--- config.mk ---
export PLATFORM = ihp-sg13g2
export DESIGN_NAME = dmem_arbiter
export DESIGN_NICKNAME = d
export VERILOG_FILES = /design/src/rtl/dmem_arb_pkg.sv /design/src/rtl/dmem_arb_pick.sv /design/src/rtl/dmem_arbiter.sv
export SDC_FILE = /design/constraint.sdc
export NUM_CORES = 1
export LEC_CHECK = 0
export BUFFER_PORTS_ARGS = -buffer_cell sg13g2_buf_2
export CORE_UTILIZATION = 49
export DETAILED_ROUTE_END_ITERATION = 7
export HOLD_SLACK_MARGIN = 0.1
export PLACE_DENSITY = 0.83
export SYNTH_ARGS = -nofsm -noshare
export SYNTH_HDL_FRONTEND = slang
export SYNTH_SLANG_ARGS = --single-unit
--- constraint.sdc ---
create_clock -name i_clk -period 1.2 [get_ports i_clk]
set_clock_uncertainty 0.15 [all_clocks]
set_input_delay 0.06 -clock i_clk [delete_from_list [all_inputs] [get_ports i_clk]]
set_output_delay 0.06 -clock i_clk [all_outputs]
set_load 0.01 [all_outputs]
--- src/rtl/dmem_arb_pkg.sv ---
// ---------------------------------------------------------------------------
// dmem_arb_pkg
// Shared definitions for the data-memory arbiter: FSM state type, port ids
// and the default watchdog limit.
// Ports: none (package).
// ---------------------------------------------------------------------------
package dmem_arb_pkg;

   typedef enum logic [1:0] {
      ARB_IDLE = 2'd0,
      ARB_BUSY = 2'd1,
      ARB_RESP = 2'd2
   } arb_state_t;

   localparam logic PORT_CPU = 1'b0;
   localparam logic PORT_DMA = 1'b1;

   // Cycles mem_req may stay high without mem_ack before the abort.
   localparam int DEFAULT_TIMEOUT = 16;

endpackage : dmem_arb_pkg

--- src/rtl/dmem_arb_pick.sv ---
// ---------------------------------------------------------------------------
// dmem_arb_pick
// Combinational winner select for the two requesters. Holds the whole
// round-robin / fixed-priority policy so the arbiter FSM is build-agnostic.
//
// Build option: DMEM_ARB_RR_EN
//   defined   - round-robin: after any grant the pointer moves to the other port
//   undefined - fixed priority: the pointer is held at the cpu port
//
// Ports:
//   i_cpu_req, i_dma_req : live request lines
//   i_prio_ptr           : port that wins a contested cycle
//   o_any                : at least one request is present
//   o_winner             : port to grant (PORT_CPU / PORT_DMA)
//   o_next_ptr           : value the priority pointer takes after this grant
// ---------------------------------------------------------------------------
module dmem_arb_pick
   import dmem_arb_pkg::*;
(
   input  logic i_cpu_req,
   input  logic i_dma_req,
   input  logic i_prio_ptr,
   output logic o_any,
   output logic o_winner,
   output logic o_next_ptr
);

   assign o_any = i_cpu_req | i_dma_req;

   // A lone requester always wins; the pointer only breaks ties.
   assign o_winner = (i_cpu_req && i_dma_req) ? i_prio_ptr
                   : (i_dma_req ? PORT_DMA : PORT_CPU);

`ifdef DMEM_ARB_RR_EN
   assign o_next_ptr = ~o_winner;
`else
   assign o_next_ptr = PORT_CPU;
`endif

endmodule : dmem_arb_pick

--- src/rtl/dmem_arbiter.sv ---
// ---------------------------------------------------------------------------
// dmem_arbiter
// Shares the single-ported data memory between the cpu load/store path
// (port 0) and a DMA/loader (port 1). One memory transaction is outstanding
// at a time; it retires with a one-cycle response pulse to its owner. A
// watchdog aborts a request the memory never acknowledges (rsp_err = 1).
// Arbitration policy is selected in dmem_arb_pick by DMEM_ARB_RR_EN.
//
// Ports (all outputs registered, all reset to 0):
//   i_clk, i_reset                : clock, asynchronous active-low reset
//   i_cpu_* / i_dma_*             : req, we, addr, wdata per requester
//   o_cpu_gnt / o_dma_gnt         : one-cycle accept pulse
//   o_cpu_rsp_valid/o_dma_rsp_valid: one-cycle completion pulse
//   o_rsp_rdata, o_rsp_err        : completion data / timeout flag (held)
//   o_mem_req, o_mem_we, o_mem_addr, o_mem_wdata : memory request
//   i_mem_ack, i_mem_rdata        : memory completion and read data
// ---------------------------------------------------------------------------
module dmem_arbiter
   import dmem_arb_pkg::*;
#(
   parameter int ADDR_W  = 32,
   parameter int DATA_W  = 32,
   parameter int TIMEOUT = DEFAULT_TIMEOUT
) (
   input  logic              i_clk,
   input  logic              i_reset,
   input  logic              i_cpu_req,
   input  logic              i_cpu_we,
   input  logic [ADDR_W-1:0] i_cpu_addr,
   input  logic [DATA_W-1:0] i_cpu_wdata,
   output logic              o_cpu_gnt,
   output logic              o_cpu_rsp_valid,
   input  logic              i_dma_req,
   input  logic              i_dma_we,
   input  logic [ADDR_W-1:0] i_dma_addr,
   input  logic [DATA_W-1:0] i_dma_wdata,
   output logic              o_dma_gnt,
   output logic              o_dma_rsp_valid,
   output logic [DATA_W-1:0] o_rsp_rdata,
   output logic              o_rsp_err,
   output logic              o_mem_req,
   output logic              o_mem_we,
   output logic [ADDR_W-1:0] o_mem_addr,
   output logic [DATA_W-1:0] o_mem_wdata,
   input  logic              i_mem_ack,
   input  logic [DATA_W-1:0] i_mem_rdata
);

   localparam int              CNT_W   = $clog2(TIMEOUT);
   localparam logic [CNT_W-1:0] CNT_MAX = CNT_W'(TIMEOUT - 1);

   arb_state_t       r_state;
   logic             r_owner;
   logic             r_prio_ptr;
   logic [CNT_W-1:0] r_cnt;

   logic w_any;
   logic w_winner;
   logic w_next_ptr;

   dmem_arb_pick u_pick (
      .i_cpu_req  (i_cpu_req),
      .i_dma_req  (i_dma_req),
      .i_prio_ptr (r_prio_ptr),
      .o_any      (w_any),
      .o_winner   (w_winner),
      .o_next_ptr (w_next_ptr)
   );

   // NOTE: sequential state uses non-blocking assignments only, so every
   // register samples the pre-edge value of every other register.
   always_ff @(posedge i_clk or negedge i_reset) begin
      if (!i_reset) begin
         r_state         <= ARB_IDLE;
         r_owner         <= PORT_CPU;
         r_prio_ptr      <= PORT_CPU;
         r_cnt           <= '0;
         o_cpu_gnt       <= 1'b0;
         o_dma_gnt       <= 1'b0;
         o_cpu_rsp_valid <= 1'b0;
         o_dma_rsp_valid <= 1'b0;
         o_rsp_rdata     <= '0;
         o_rsp_err       <= 1'b0;
         o_mem_req       <= 1'b0;
         o_mem_we        <= 1'b0;
         o_mem_addr      <= '0;
         o_mem_wdata     <= '0;
      end else begin
         // NOTE: pulse outputs default low here; the state branches below
         // raise them for exactly the one cycle they apply to.
         o_cpu_gnt       <= 1'b0;
         o_dma_gnt       <= 1'b0;
         o_cpu_rsp_valid <= 1'b0;
         o_dma_rsp_valid <= 1'b0;

         case (r_state)
            ARB_IDLE: begin
               if (w_any) begin
                  r_state    <= ARB_BUSY;
                  r_owner    <= w_winner;
                  r_prio_ptr <= w_next_ptr;
                  r_cnt      <= '0;
                  o_mem_req  <= 1'b1;
                  if (w_winner == PORT_DMA) begin
                     o_mem_we    <= i_dma_we;
                     o_mem_addr  <= i_dma_addr;
                     o_mem_wdata <= i_dma_wdata;
                     o_dma_gnt   <= 1'b1;
                  end else begin
                     o_mem_we    <= i_cpu_we;
                     o_mem_addr  <= i_cpu_addr;
                     o_mem_wdata <= i_cpu_wdata;
                     o_cpu_gnt   <= 1'b1;
                  end
               end
            end

            ARB_BUSY: begin
               // Ack has precedence over an expiring watchdog in the same cycle.
               if (i_mem_ack || (r_cnt == CNT_MAX)) begin
                  r_state     <= ARB_RESP;
                  o_mem_req   <= 1'b0;
                  o_rsp_err   <= ~i_mem_ack;
                  o_rsp_rdata <= (i_mem_ack && !o_mem_we) ? i_mem_rdata : '0;
                  if (r_owner == PORT_DMA) o_dma_rsp_valid <= 1'b1;
                  else                     o_cpu_rsp_valid <= 1'b1;
               end else begin
                  r_cnt <= r_cnt + 1'b1;
               end
            end

            ARB_RESP: r_state <= ARB_IDLE;

            default:  r_state <= ARB_IDLE;
         endcase
      end
   end

endmodule : dmem_arbiter
==> results of run 1 <==
-- Yosys cell counts (all sizes together) --
master	instances	share of area
nand3b	1	0.0013
nand2	35	0.026
nor2	71	0.060
nor3	3	0.0028
a21oi	135	0.14
a221oi	1	0.0015
and2	3	0.0028
nand2b	3	0.0028
nand3	2	0.0019
mux2	2	0.0037
inv	34	0.019
a21o	1	0.0013
and4	2	0.0030
dfrbpq	110	0.55
o21ai	37	0.034
buf	39	0.086
nor2b	70	0.066
-- final cells by class --
type                            count  area share
Multi-Input combinational cell    366       0.213
Inverter                           34      0.0115
Clock inverter                      2    0.000678
Timing Repair Buffer              533       0.392
Clock buffer                       17      0.0467
Sequential cell                   110       0.336
-- metal layers --
layer | track usage | share of wire | vias to the layer above | wire length (microns)
Metal5 | 0 | 0.0020 | - | 72
Metal4 | 0.0270 | 0.10 | 14 | 3740
Metal3 | 0.216 | 0.43 | 498 | 15400
Metal2 | 0.350 | 0.47 | 3084 | 16800
Metal1 | - | - | 2925 | -
-- path summary, 6_finish.rpt --
check / cells after the start / start / slack, ns / endpoint
worst max-delay path: 9 / i_dma_req / -0.06 / o_mem_wdata[20]
worst min-delay path: 1 / r_owner / 0.12 / o_cpu_rsp_valid
worst max register to register: 7 / r_state[1] / 0 / o_mem_wdata[16]
worst min register to register: 1 / r_owner / 0.12 / o_cpu_rsp_valid
max in group asynchronous: 4 / i_reset / 0.18 / o_mem_addr[7]
min in group asynchronous: 2 / i_reset / 0.26 / o_mem_wdata[16]
-- metrics by stage --
| step | setup WS (ns) | std cells |
|---|---|---|
| floorplan | 0.172 | 549 |
| global placement | 0.0656 | 871 |
| detailed placement | 0.0110 | 871 |
| CTS | 0.00109 | 1056 |
| global route | -0.0792 | 1062 |
| finish | -0.0629 | 1062 |
-- power groups by stage --
| stage | combinational, mW | clock (mW) | sequential (mW) |
|---|---|---|---|
| after floorplan | 2.13 | 0 | 8.04 |
| after global placement | 4.06 | 0 | 7.78 |
| after detailed placement | 4.16 | 0 | 7.82 |
| after CTS | 4.51 | 3.04 | 7.79 |
| after global routing | 5.33 | 3.17 | 8.03 |
| final | 5.02 | 3.04 | 7.93 |
-- cell families after synthesis --
kind of cell / synth area share
DFF: 0.551
buffers and inverters: 0.105
AOI/OAI and AO/OA: 0.174
muxes: 0.00371
and+or+nand+nor: 0.167
-- state kept, by name (all words and copies together), names as in the netlist --
register         flops
r_cnt                4
o_cpu_gnt            1
o_mem_we             1
r_state              2
o_mem_wdata         32
r_owner              1
o_dma_rsp_valid      1
o_dma_gnt            1
o_mem_req            1
o_cpu_rsp_valid      1
o_rsp_err            1
o_mem_addr          32
o_rsp_rdata         32
-- what timing repair did --
| item | 4_1_cts | 5_1_grt |
|---|---|---|
| setup buffers | 0 | 6 |
| hold buffers | 166 | 0 |
| endpoints found under the hold margin | 120 | 0 |
| gates resized for setup | 0 | 37 |
| setup endpoints to repair | 0 | 66 |
-- worst max-delay path, delay by kind of cell --
kind / cells / cell delay, ns
compound gates: 2 / 0.19
buf+inv: 5 / 0.78
simple gates: 2 / 0.24
==> results.md, run 1 <==
| Result | Value | Unit |
| --- | --- | --- |
| Kind of critical path | in -> reg | - |
| Worst rel slew slack | 0.919 | - |
| Most frequent cells in the layout | sg13g2_buf_2, sg13g2_dlygate4sd3_1, sg13g2_a21oi_1 | - |
| Synthesized area divided by synthesized cell count | 17.8 | sq um |
| P&R area growth vs syn | 64.1 | % |
| Kind of launch point of the worst setup path | input port | - |
| Layout Nets | 1229 | - |
| Iteration-0 DRC count of the detailed router | 706 | - |
| Crit. End Element | flip-flop | - |
| Antenna violations before repair | 0 | - |
| Number of synthesized register bits | 110 | - |
| Post-synth net total | 716 | - |
| Number of primary I/O pins | 270 | - |
| CTS root buf | sg13g2_buf_8 | - |
| Number of warning messages in the yosys log | 1 | - |
| Detail Placement HPWL | 19.2 | mm |
| F_max | 792 | MHz |
| Weighted congestion reported at the end of routability-driven placement | 0.596 | - |
| Wire length of the first global-routing pass | 49.0 | mm |
| Vias per std cell | 6.14 | - |
| Number of buffers inserted during clock tree synthesis | 17 | - |
| Max-fanout violation count | 1 | - |
| Number of port buffers | 269 | - |
| Maximum clock path buffer count | 2 | - |
| Crit-path most repeated cell | sg13g2_buf_8 | - |
| Detailed-route via count | 6521 | - |
| Core Box Area | 19700 | sq um |
| Post-route cell area | 16100 | sq um |
| CP Max Fanout | 8 | - |
| Worst min path class | reg -> reg | - |
| Reported max-cap violation count | 0 | - |
| Area used by multi-input combinational logic | 3410 | sq um |
| Total chip power | 16.0 | mW |
| Starting Density | 0.497 | - |
| Sum of negative setup slack | -0.100 | ns |
| Overall global routing resource usage | 0.144 | - |
| Number of setup violations in the final report | 3 | - |
| Crit path time final | 1.26 | ns |
| Setup repair after global routing missed its margin | yes | - |
| Leakage power of the design | 429 | nW |
| Via count of the first global-routing pass | 6274 | - |
| CP Data Required Time | 1.21 | ns |
| Portion of the post-synthesis area used by sequential elements | 0.551 | - |
| Least-Margin Pin Slew | 0.203 | ns |
| Clock-pin transition on the worst setup and hold timing paths | 0.03 | ns |
| Util after Layout | 0.816 | - |
| Leading cell type in the layout, fill and taps excluded | sg13g2_buf_2 | - |
| Violated checks | fanout limit, setup timing | - |
| Average routed wire per standard cell | 33.9 | microns |
| Delay of the slowest cell on the worst path | 0.35 | ns |
| Final Slew Violations | 0 | - |
| Final Worst Setup Slack | -0.0629 | ns |
| Synth unique cells | 23 | - |
| FILL cells | 620 | - |
| Die height | 176 | microns |
| DRC | 0 | - |
| Portion of the clock cycle consumed by the worst path in the final layout | 1.05 | - |
| H-tree levels | 4 | - |
| Placed standard-cell area | 12400 | sq um |
| Combinational group share of total power | 0.314 | - |
| Min Hold Slack | 0.120 | ns |
| Die Outline Area | 31100 | sq um |
| Number of cells produced by synthesis | 549 | - |
| Power Density | 996 | nW/um^2 |
| Switching portion of total power | 0.277 | - |
| Pin count of the biggest net entering global routing | 17 | - |
| Number of clock sinks | 110 | - |
| Arrival time at the worst endpoint | 1.28 | ns |
| DR pass1 iterations | 5 | - |
| Total detailed-routing wirelength | 36.0 | mm |
| Congestion Overflow GR | 0 | - |
| Outcome | complete, but fails checks | - |
| Number of diodes | 0 | - |
| Fraction of power consumed by the clock network | 0.190 | - |
| Psw | 4.44 | mW |
| Cell internal pwr | 11.6 | mW |
| Register Area | 5400 | sq um |
| Proportion of power drawn by flip-flops and latches | 0.496 | - |
| Standard-cell row count | 37 | - |
| Remaining number of nets flagged by the antenna check after routing | 0 | - |
| Post-synthesis instance area | 9780 | sq um |
| Clock tree from TritonCTS | done | - |
| Cell with the largest stage delay on the worst path | sg13g2_dlygate4sd3_1 | - |
| Clock latency on the worst-skew pair | 0.29 | ns |
| Max rail drop VDD | 17.1 | mV |
| Number of tap cells inserted | 0 | - |
| Number of endpoints with negative hold slack in the final report | 0 | - |
| Critical Path, Cell by Cell | dlygate4sd3_1, buf_2, nor2b_2, buf_8, buf_8, buf_1, nor2b_1, a21oi_2, a21oi_1 | - |
| Share of final-layout standard cells stronger than drive strength 1 | 0.370 | - |
| Die X-Extent | 176 | microns |
Note: power is estimated with default switching activity, not from simulation.
==> run 2: changes to the inputs <==
==> constraint.sdc (replaced) <==
create_clock -name i_clk -period 1.2 [get_ports i_clk]
set_clock_uncertainty 0.15 [all_clocks]
set_input_delay 0.12 -clock i_clk [delete_from_list [all_inputs] [get_ports i_clk]]
set_output_delay 0.12 -clock i_clk [all_outputs]
set_load 0.01 [all_outputs]
==> results.md, run 2 (synthesized netlist as in run 1, its figures left out) <==
| Result | Value | Unit | Change |
| --- | --- | --- | --- |
| Core Box Area | 19700 | sq um | unchanged |
| Placed insts | 871 | - | unchanged |
| CP Data Required Time | 1.22 | ns | was 1.21 ns |
| Kind of launch point of the worst setup path | input port | - | unchanged |
| Number of setup violations in the final report | 0 | - | was 3 |
| P&R area growth vs syn | 64.8 | % | was 64.1% |
| Worst hold path endpoint | o_mem_addr[28] | - | was o_cpu_rsp_valid |
| Launch instance of the worst register-to-register path | r_state[1] | - | unchanged |
| F_max | 838 | MHz | was 792 MHz |
| Vias per std cell | 6.07 | - | was 6.14 |
| Die Outline Area | 31100 | sq um | unchanged |
| Fraction of power consumed by the clock network | 0.189 | - | was 0.190 |
| Final Slew Violations | 0 | - | unchanged |
| Critical Path, Cell by Cell | buf_2, nor2b_2, buf_8, buf_8, buf_8, nor2b_1, a21oi_1, dlygate4sd3_1, a21oi_1 | - | was dlygate4sd3_1, buf_2, nor2b_2, buf_8, buf_8, buf_1, nor2b_1, a21oi_2, a21oi_1 |
| Average routed wire per standard cell | 33.8 | microns | was 33.9 microns |
| Psw | 4.44 | mW | about the same |
| Die X-Extent | 176 | microns | unchanged |
| Fraction of Metal3 tracks used by global routing | 0.214 | - | was 0.216 |
| Portion of the clock cycle consumed by the worst path in the final layout | 0.994 | - | was 1.05 |
| Combinational group share of total power | 0.320 | - | was 0.314 |
| DR pass1 iterations | 4 | - | was 5 |
| Power Density | 998 | nW/um^2 | was 996 nW/um^2 |
| Clock-pin transition on the worst setup and hold timing paths | 0.03 | ns | about the same |
| Max rail drop VDD | 12.7 | mV | was 17.1 mV |
| Antenna violations before repair | 0 | - | unchanged |
| Kind of critical path | in -> reg | - | unchanged |
| Number of diodes | 0 | - | unchanged |
| Layout Cells excl Fill | 1064 | - | was 1062 |
| Detailed-route via count | 6458 | - | was 6521 |
| H-tree levels | 4 | - | unchanged |
| Util after Layout | 0.820 | - | was 0.816 |
| Crit. End Element | flip-flop | - | unchanged |
| Worst rel slew slack | 0.901 | - | was 0.919 |
| Switching portion of total power | 0.276 | - | was 0.277 |
| Number of port buffers | 269 | - | unchanged |
| Crit-path most repeated cell | sg13g2_buf_8 | - | unchanged |
| Most utilized layer in the global route result | Metal2 | - | unchanged |
| Proportion of power drawn by flip-flops and latches | 0.491 | - | was 0.496 |
| Standard-cell row count | 37 | - | unchanged |
| Hold Path Depth | 5 | - | was 1 |
| Number of tap cells inserted | 0 | - | unchanged |
| Setup slack, reg-to-reg | 0.03 | ns | was 0 ns |
| Cell internal pwr | 11.7 | mW | was 11.6 mW |
| Registers with the most flip-flops | o_mem_addr: 32 flops, o_mem_wdata: 32 flops, o_rsp_rdata: 32 flops | - | unchanged |
| Wire length of the first global-routing pass | 50.0 | mm | was 49.0 mm |
| Setup repair after global routing missed its margin | yes | - | unchanged |
| Total detailed-routing wirelength | 36.0 | mm | about the same |
| Leakage power of the design | 426 | nW | was 429 nW |
| CTS root buf | sg13g2_buf_8 | - | unchanged |
| Cell with the largest stage delay on the worst path | sg13g2_dlygate4sd3_1 | - | unchanged |
| CP Max Fanout | 8 | - | unchanged |
| Remaining number of nets flagged by the antenna check after routing | 0 | - | unchanged |
| Max-fanout violation count | 1 | - | unchanged |
| DRC | 0 | - | unchanged |
| Crit path time final | 1.19 | ns | was 1.26 ns |
| Metal4 demand-to-capacity share in global routing | 0.0322 | - | was 0.0270 |
| Share of final-layout standard cells stronger than drive strength 1 | 0.367 | - | was 0.370 |
| Detail Placement HPWL | 19.4 | mm | was 19.2 mm |
| Starting Density | 0.497 | - | unchanged |
| Leading cell type in the layout, fill and taps excluded | sg13g2_buf_2 | - | unchanged |
| Delay of the slowest cell on the worst path | 0.40 | ns | was 0.35 ns |
| Number of endpoints with negative hold slack in the final report | 0 | - | unchanged |
| Maximum clock path buffer count | 2 | - | unchanged |
| Least-Margin Pin Slew | 0.249 | ns | was 0.203 ns |
| Metal2 GRT Util | 0.361 | - | was 0.350 |
| Worst min path class | in -> reg | - | was reg -> reg |
| Weighted congestion reported at the end of routability-driven placement | 0.615 | - | was 0.596 |
| Pin count of the biggest net entering global routing | 17 | - | unchanged |
| Worst reg-to-reg path cell count | 7 | - | unchanged |
| Congestion Overflow GR | 0 | - | unchanged |
| Layout Nets | 1231 | - | was 1229 |
| Violated checks | fanout limit | - | was fanout limit, setup timing |
| Overall global routing resource usage | 0.147 | - | was 0.144 |
| Reported max-cap violation count | 0 | - | unchanged |
| Clock latency on the worst-skew pair | 0.29 | ns | about the same |
| Start point of the worst hold path | i_cpu_req | - | was r_owner |
| Number of primary I/O pins | 270 | - | unchanged |
| Worst flop-to-flop path endpoint | o_mem_addr[18] | - | was o_mem_wdata[16] |
| Die height | 176 | microns | unchanged |
| Iteration-0 DRC count of the detailed router | 666 | - | was 706 |
| Via count of the first global-routing pass | 6382 | - | was 6274 |
| Arrival time at the worst endpoint | 1.21 | ns | was 1.28 ns |
| Most frequent cells in the layout | sg13g2_buf_2, sg13g2_dlygate4sd3_1, sg13g2_a21oi_1 | - | unchanged |
| Total chip power | 16.1 | mW | was 16.0 mW |
| Clock tree from TritonCTS | done | - | unchanged |
| Number of clock sinks | 110 | - | unchanged |
| Outcome | complete, but fails checks | - | unchanged |
| Number of buffers inserted during clock tree synthesis | 17 | - | unchanged |
-- run 2: changes by cell type in the layout (fill, tap and decap cells not counted), moves of 2 or more --
cell | before | now
sg13g2_buf_2 | 289 | 287
sg13g2_buf_8 | 21 | 25
sg13g2_a21oi_1 | 108 | 111
sg13g2_a21oi_2 | 27 | 24
-- run 2: final cells by class --
| cell class | count | area [sq um] |
|---|---|---|
| flip-flops and latches | 110 | 5390 |
| fillers | 619 | 3550 |
| inverters | 34 | 185 |
| repair buffers | 535 | 6380 |
| clock inverters | 2 | 10.9 |
| multi-input cells | 366 | 3400 |
| clock buffers | 17 | 749 |
-- run 2: power groups by stage --
stage / Clock, mW / Sequential (mW) / Combinational (mW)
final: 3.05 / 7.90 / 5.15
after global routing: 3.18 / 8.00 / 5.48
after CTS: 3.04 / 7.78 / 4.59
after detailed placement: 0 / 7.80 / 4.23
after global placement: 0 / 7.76 / 4.09
after floorplan: 0 / 8.04 / 2.13
-- run 2: how the worst max path moves through the flow --
stage / from / end / slack, ns / cells after the start
after global placement: i_dma_req / o_mem_addr[20] / -0.01 / 7
after floorplan: r_state[1] / o_mem_addr[0] / 0.17 / 7
final: i_dma_req / o_mem_addr[18] / 0.007 / 9
after global routing: r_state[0] / o_mem_addr[18] / -0.03 / 7
after CTS: r_state[0] / o_rsp_rdata[2] / 0.02 / 5
after detailed placement: i_dma_req / o_mem_wdata[18] / -0.03 / 8
-- run 2: critical path, delay by kind of cell --
kind / cells / cell delay, ns
buf+inv: 5 / 0.74
simple gates: 2 / 0.19
compound gates: 2 / 0.16
-- run 2: repair_timing --
item | in CTS | in global routing
endpoints found under the setup margin | 0 | 65
gates resized for setup | 0 | 34
endpoints found under the hold margin | 109 | 1
setup buffers | 0 | 6
hold buffers | 167 | 1
-- run 2: routing by layer --
metal   routed length, microns  vias to the layer above
Metal4                    3800                       10
Metal3                   14900                      434
Metal5                      42                        -
Metal2                   17200                     3082
Metal1                       -                     2932
-- run 2: stage by stage --
step | hold WS [ns] | setup TNS [ns] | setup WS (ns) | area (sq um)
after floorplan | 0.0670 | 0 | 0.172 | 9780
after global placement | 0.112 | -0.0175 | -0.0120 | 12400
after detailed placement | 0.112 | -0.157 | -0.0315 | 12400
after CTS | 0.109 | 0 | 0.0226 | 15900
after global routing | 0.0952 | -0.129 | -0.0340 | 16100
final | 0.0858 | 0 | 0.00726 | 16100
==> run 3: changes to the inputs <==
- CORE_UTILIZATION: 49 -> 44
- GPL_TIMING_DRIVEN: not set -> 0
- PLACE_DENSITY: 0.83 -> 0.78
- RECOVER_POWER: not set -> 50
- clock period: 1.2 -> 1 ns (I/O delays scaled with it)
==> results.md, run 3 (synthesized netlist as in run 1, its figures left out) <==
| Result | Value | Unit | Change |
| --- | --- | --- | --- |
| Outcome | complete, but fails checks | - | unchanged |
| Violated checks | hold timing, fanout limit, setup timing | - | was fanout limit |
| Layout Cells excl Fill | 1103 | - | was 1064 |
| CTS root buf | sg13g2_buf_8 | - | unchanged |
| Registers with the most flip-flops | o_mem_addr: 32 flops, o_mem_wdata: 32 flops, o_rsp_rdata: 32 flops | - | unchanged |
| Via count of the first global-routing pass | 6561 | - | was 6382 |
| Pin count of the biggest net entering global routing | 17 | - | unchanged |
| Number of setup violations in the final report | 110 | - | was 0 |
| Crit path time final | 1.21 | ns |  |
| Clock tree from TritonCTS | done | - | unchanged |
| Worst reg-to-reg path cell count | 8 | - | was 7 |
| Portion of the clock cycle consumed by the worst path in the final layout | 1.21 | - |  |
| Power Density | 1220 | nW/um^2 | was 998 nW/um^2 |
| Antenna violations before repair | 0 | - | unchanged |
| Starting Density | 0.446 | - | was 0.497 |
| CP Data Required Time | 0.99 | ns | was 1.22 ns |
| Standard-cell row count | 39 | - | was 37 |
| Hold Path Depth | 2 | - | was 5 |
| Max-fanout violation count | 1 | - | unchanged |
| Number of tap cells inserted | 0 | - | unchanged |
| DRC | 0 | - | unchanged |
| Remaining number of nets flagged by the antenna check after routing | 0 | - | unchanged |
| P&R area growth vs syn | 79.1 | % | was 64.8% |
| Total detailed-routing wirelength | 36.9 | mm | was 36.0 mm |
| Clock latency on the worst-skew pair | 0.30 | ns | was 0.29 ns |
| Die height | 184 | microns | was 176 microns |
| Worst rel slew slack | 0.902 | - | was 0.901 |
| Share of final-layout standard cells stronger than drive strength 1 | 0.433 | - | was 0.367 |
| Detail Placement HPWL | 21.2 | mm | was 19.4 mm |
| Final Worst Setup Slack | -0.212 | ns | was 0.00726 ns |
| Reported max-cap violation count | 0 | - | unchanged |
| Most frequent cells in the layout | sg13g2_buf_2, sg13g2_dlygate4sd3_1, sg13g2_dfrbpq_1 | - | was sg13g2_buf_2, sg13g2_dlygate4sd3_1, sg13g2_a21oi_1 |
| Number of buffers inserted during clock tree synthesis | 17 | - | unchanged |
| Overall global routing resource usage | 0.139 | - | was 0.147 |
| Crit. End Element | flip-flop | - | unchanged |
| Kind of critical path | reg -> reg | - | was in -> reg |
| FILL cells | 720 | - | was 619 |
| Worst min path class | in -> reg | - | unchanged |
| Number of endpoints with negative hold slack in the final report | 6 | - | was 0 |
| Wire length of the first global-routing pass | 52.0 | mm | was 50.0 mm |
| Vias per std cell | 5.90 | - | was 6.07 |
| Iteration-0 DRC count of the detailed router | 489 | - | was 666 |
| Kind of launch point of the worst setup path | flip-flop | - | was input port |
| Max rail drop VDD | 14.8 | mV | was 12.7 mV |
| Clock-pin transition on the worst setup and hold timing paths | 0.03 | ns | about the same |
| Detailed-route via count | 6509 | - | was 6458 |
| H-tree levels | 4 | - | unchanged |
| Number of diodes | 0 | - | unchanged |
| Average routed wire per standard cell | 33.5 | microns | was 33.8 microns |
| Congestion Overflow GR | 0 | - | unchanged |
| Placed insts | 870 | - | was 871 |
| Least-Margin Pin Slew | 0.247 | ns | was 0.249 ns |
| Sum of negative setup slack | -11.94 | ns | was 0 ns |
| CP Max Fanout | 8 | - | unchanged |
| Die Outline Area | 33900 | sq um | was 31100 sq um |
| Leading cell type in the layout, fill and taps excluded | sg13g2_buf_2 | - | unchanged |
| Maximum clock path buffer count | 2 | - | unchanged |
| F_max | 825 | MHz |  |
| Core Box Area | 21900 | sq um | was 19700 sq um |
| Final Slew Violations | 0 | - | unchanged |
| DR pass1 iterations | 4 | - | unchanged |
| Leakage power of the design | 511 | nW | was 426 nW |
| Number of primary I/O pins | 270 | - | unchanged |
| Weighted congestion reported at the end of routability-driven placement | 0.603 | - | was 0.615 |
| Min Hold Slack | -0.139 | ns | was 0.0858 ns |
| Arrival time at the worst endpoint | 1.20 | ns | was 1.21 ns |
| Layout Nets | 1257 | - | was 1231 |
| Setup repair after global routing missed its margin | yes | - | unchanged |
| Number of port buffers | 268 | - | was 269 |
| Number of clock sinks | 110 | - | unchanged |
| Post-CTS Hold Fix Bufs | 166 | - | was 167 |
| Post-route cell area | 17500 | sq um | was 16100 sq um |
| Placed standard-cell area | 12600 | sq um | was 12400 sq um |
| Die X-Extent | 184 | microns | was 176 microns |
[run 3: report_power, final]
group          internal, mW  total [mW]  switching, mW
clock network          2.55        3.88           1.33
registers              8.65        9.47          0.821
logic                  4.46        8.06           3.60
total                  15.7        21.4           5.74
[run 3: area by class of cell]
class / instances / area [sq um] / area share
timing repair buffer: 523 / 6620 / 0.378
clock inverter: 2 / 10.9 / 0.000621
clock buffer: 30 / 844 / 0.0482
multi-input combinational: 366 / 3590 / 0.205
inverter: 34 / 187 / 0.0107
sequential: 110 / 5400 / 0.308
buffer: 38 / 867 / 0.0495
[run 3: through the flow]
step	setup WS (ns)	total power [mW]	utilization
after floorplan	-0.00115	12.2	-
after global placement	-0.889	14.6	0.557
after detailed placement	-0.866	14.9	0.575
after CTS	-0.156	20.6	0.785
after global routing	-0.272	22.2	0.799
final	-0.212	21.4	0.799
[run 3: what timing repair did]
item / CTS / global route
setup buffers: 23 / 16
pin swaps: 18 / 7
resized for setup: 131 / 45
setup endpoints to repair: 135 / 123
endpoints found under the hold margin: 107 / 8
gates cloned: 0 / 0
[run 3: path summary, 6_finish.rpt]
path	from	to	slack [ns]
min reg2reg	r_owner	o_cpu_rsp_valid	0.13
max	r_state[0]	o_rsp_rdata[9]	-0.21
min	i_mem_ack	o_rsp_err	-0.14
max in group asynchronous	i_reset	o_rsp_rdata[13]	-0.03
max reg2reg	r_state[0]	o_rsp_rdata[9]	-0.21
min in group asynchronous	i_reset	r_cnt[1]	0.15
[run 3: routing by layer]
metal	global-route usage	vias up	routed length, microns
Metal1	-	2999	-
Metal2	0.344	3163	18700
Metal3	0.206	343	15500
Metal4	0.0224	4	2760
Metal5	0.000523	-	56
[run 3: critical path: stages (launching register included)]
cell	delay [ns]
sg13g2_dfrbpq_2	0.20
sg13g2_nor2b_2	0.10
sg13g2_buf_2	0.08
sg13g2_o21ai_1	0.04
sg13g2_buf_4	0.15
sg13g2_buf_8	0.10
sg13g2_buf_16	0.08
sg13g2_nand2_2	0.07
sg13g2_o21ai_1	0.09
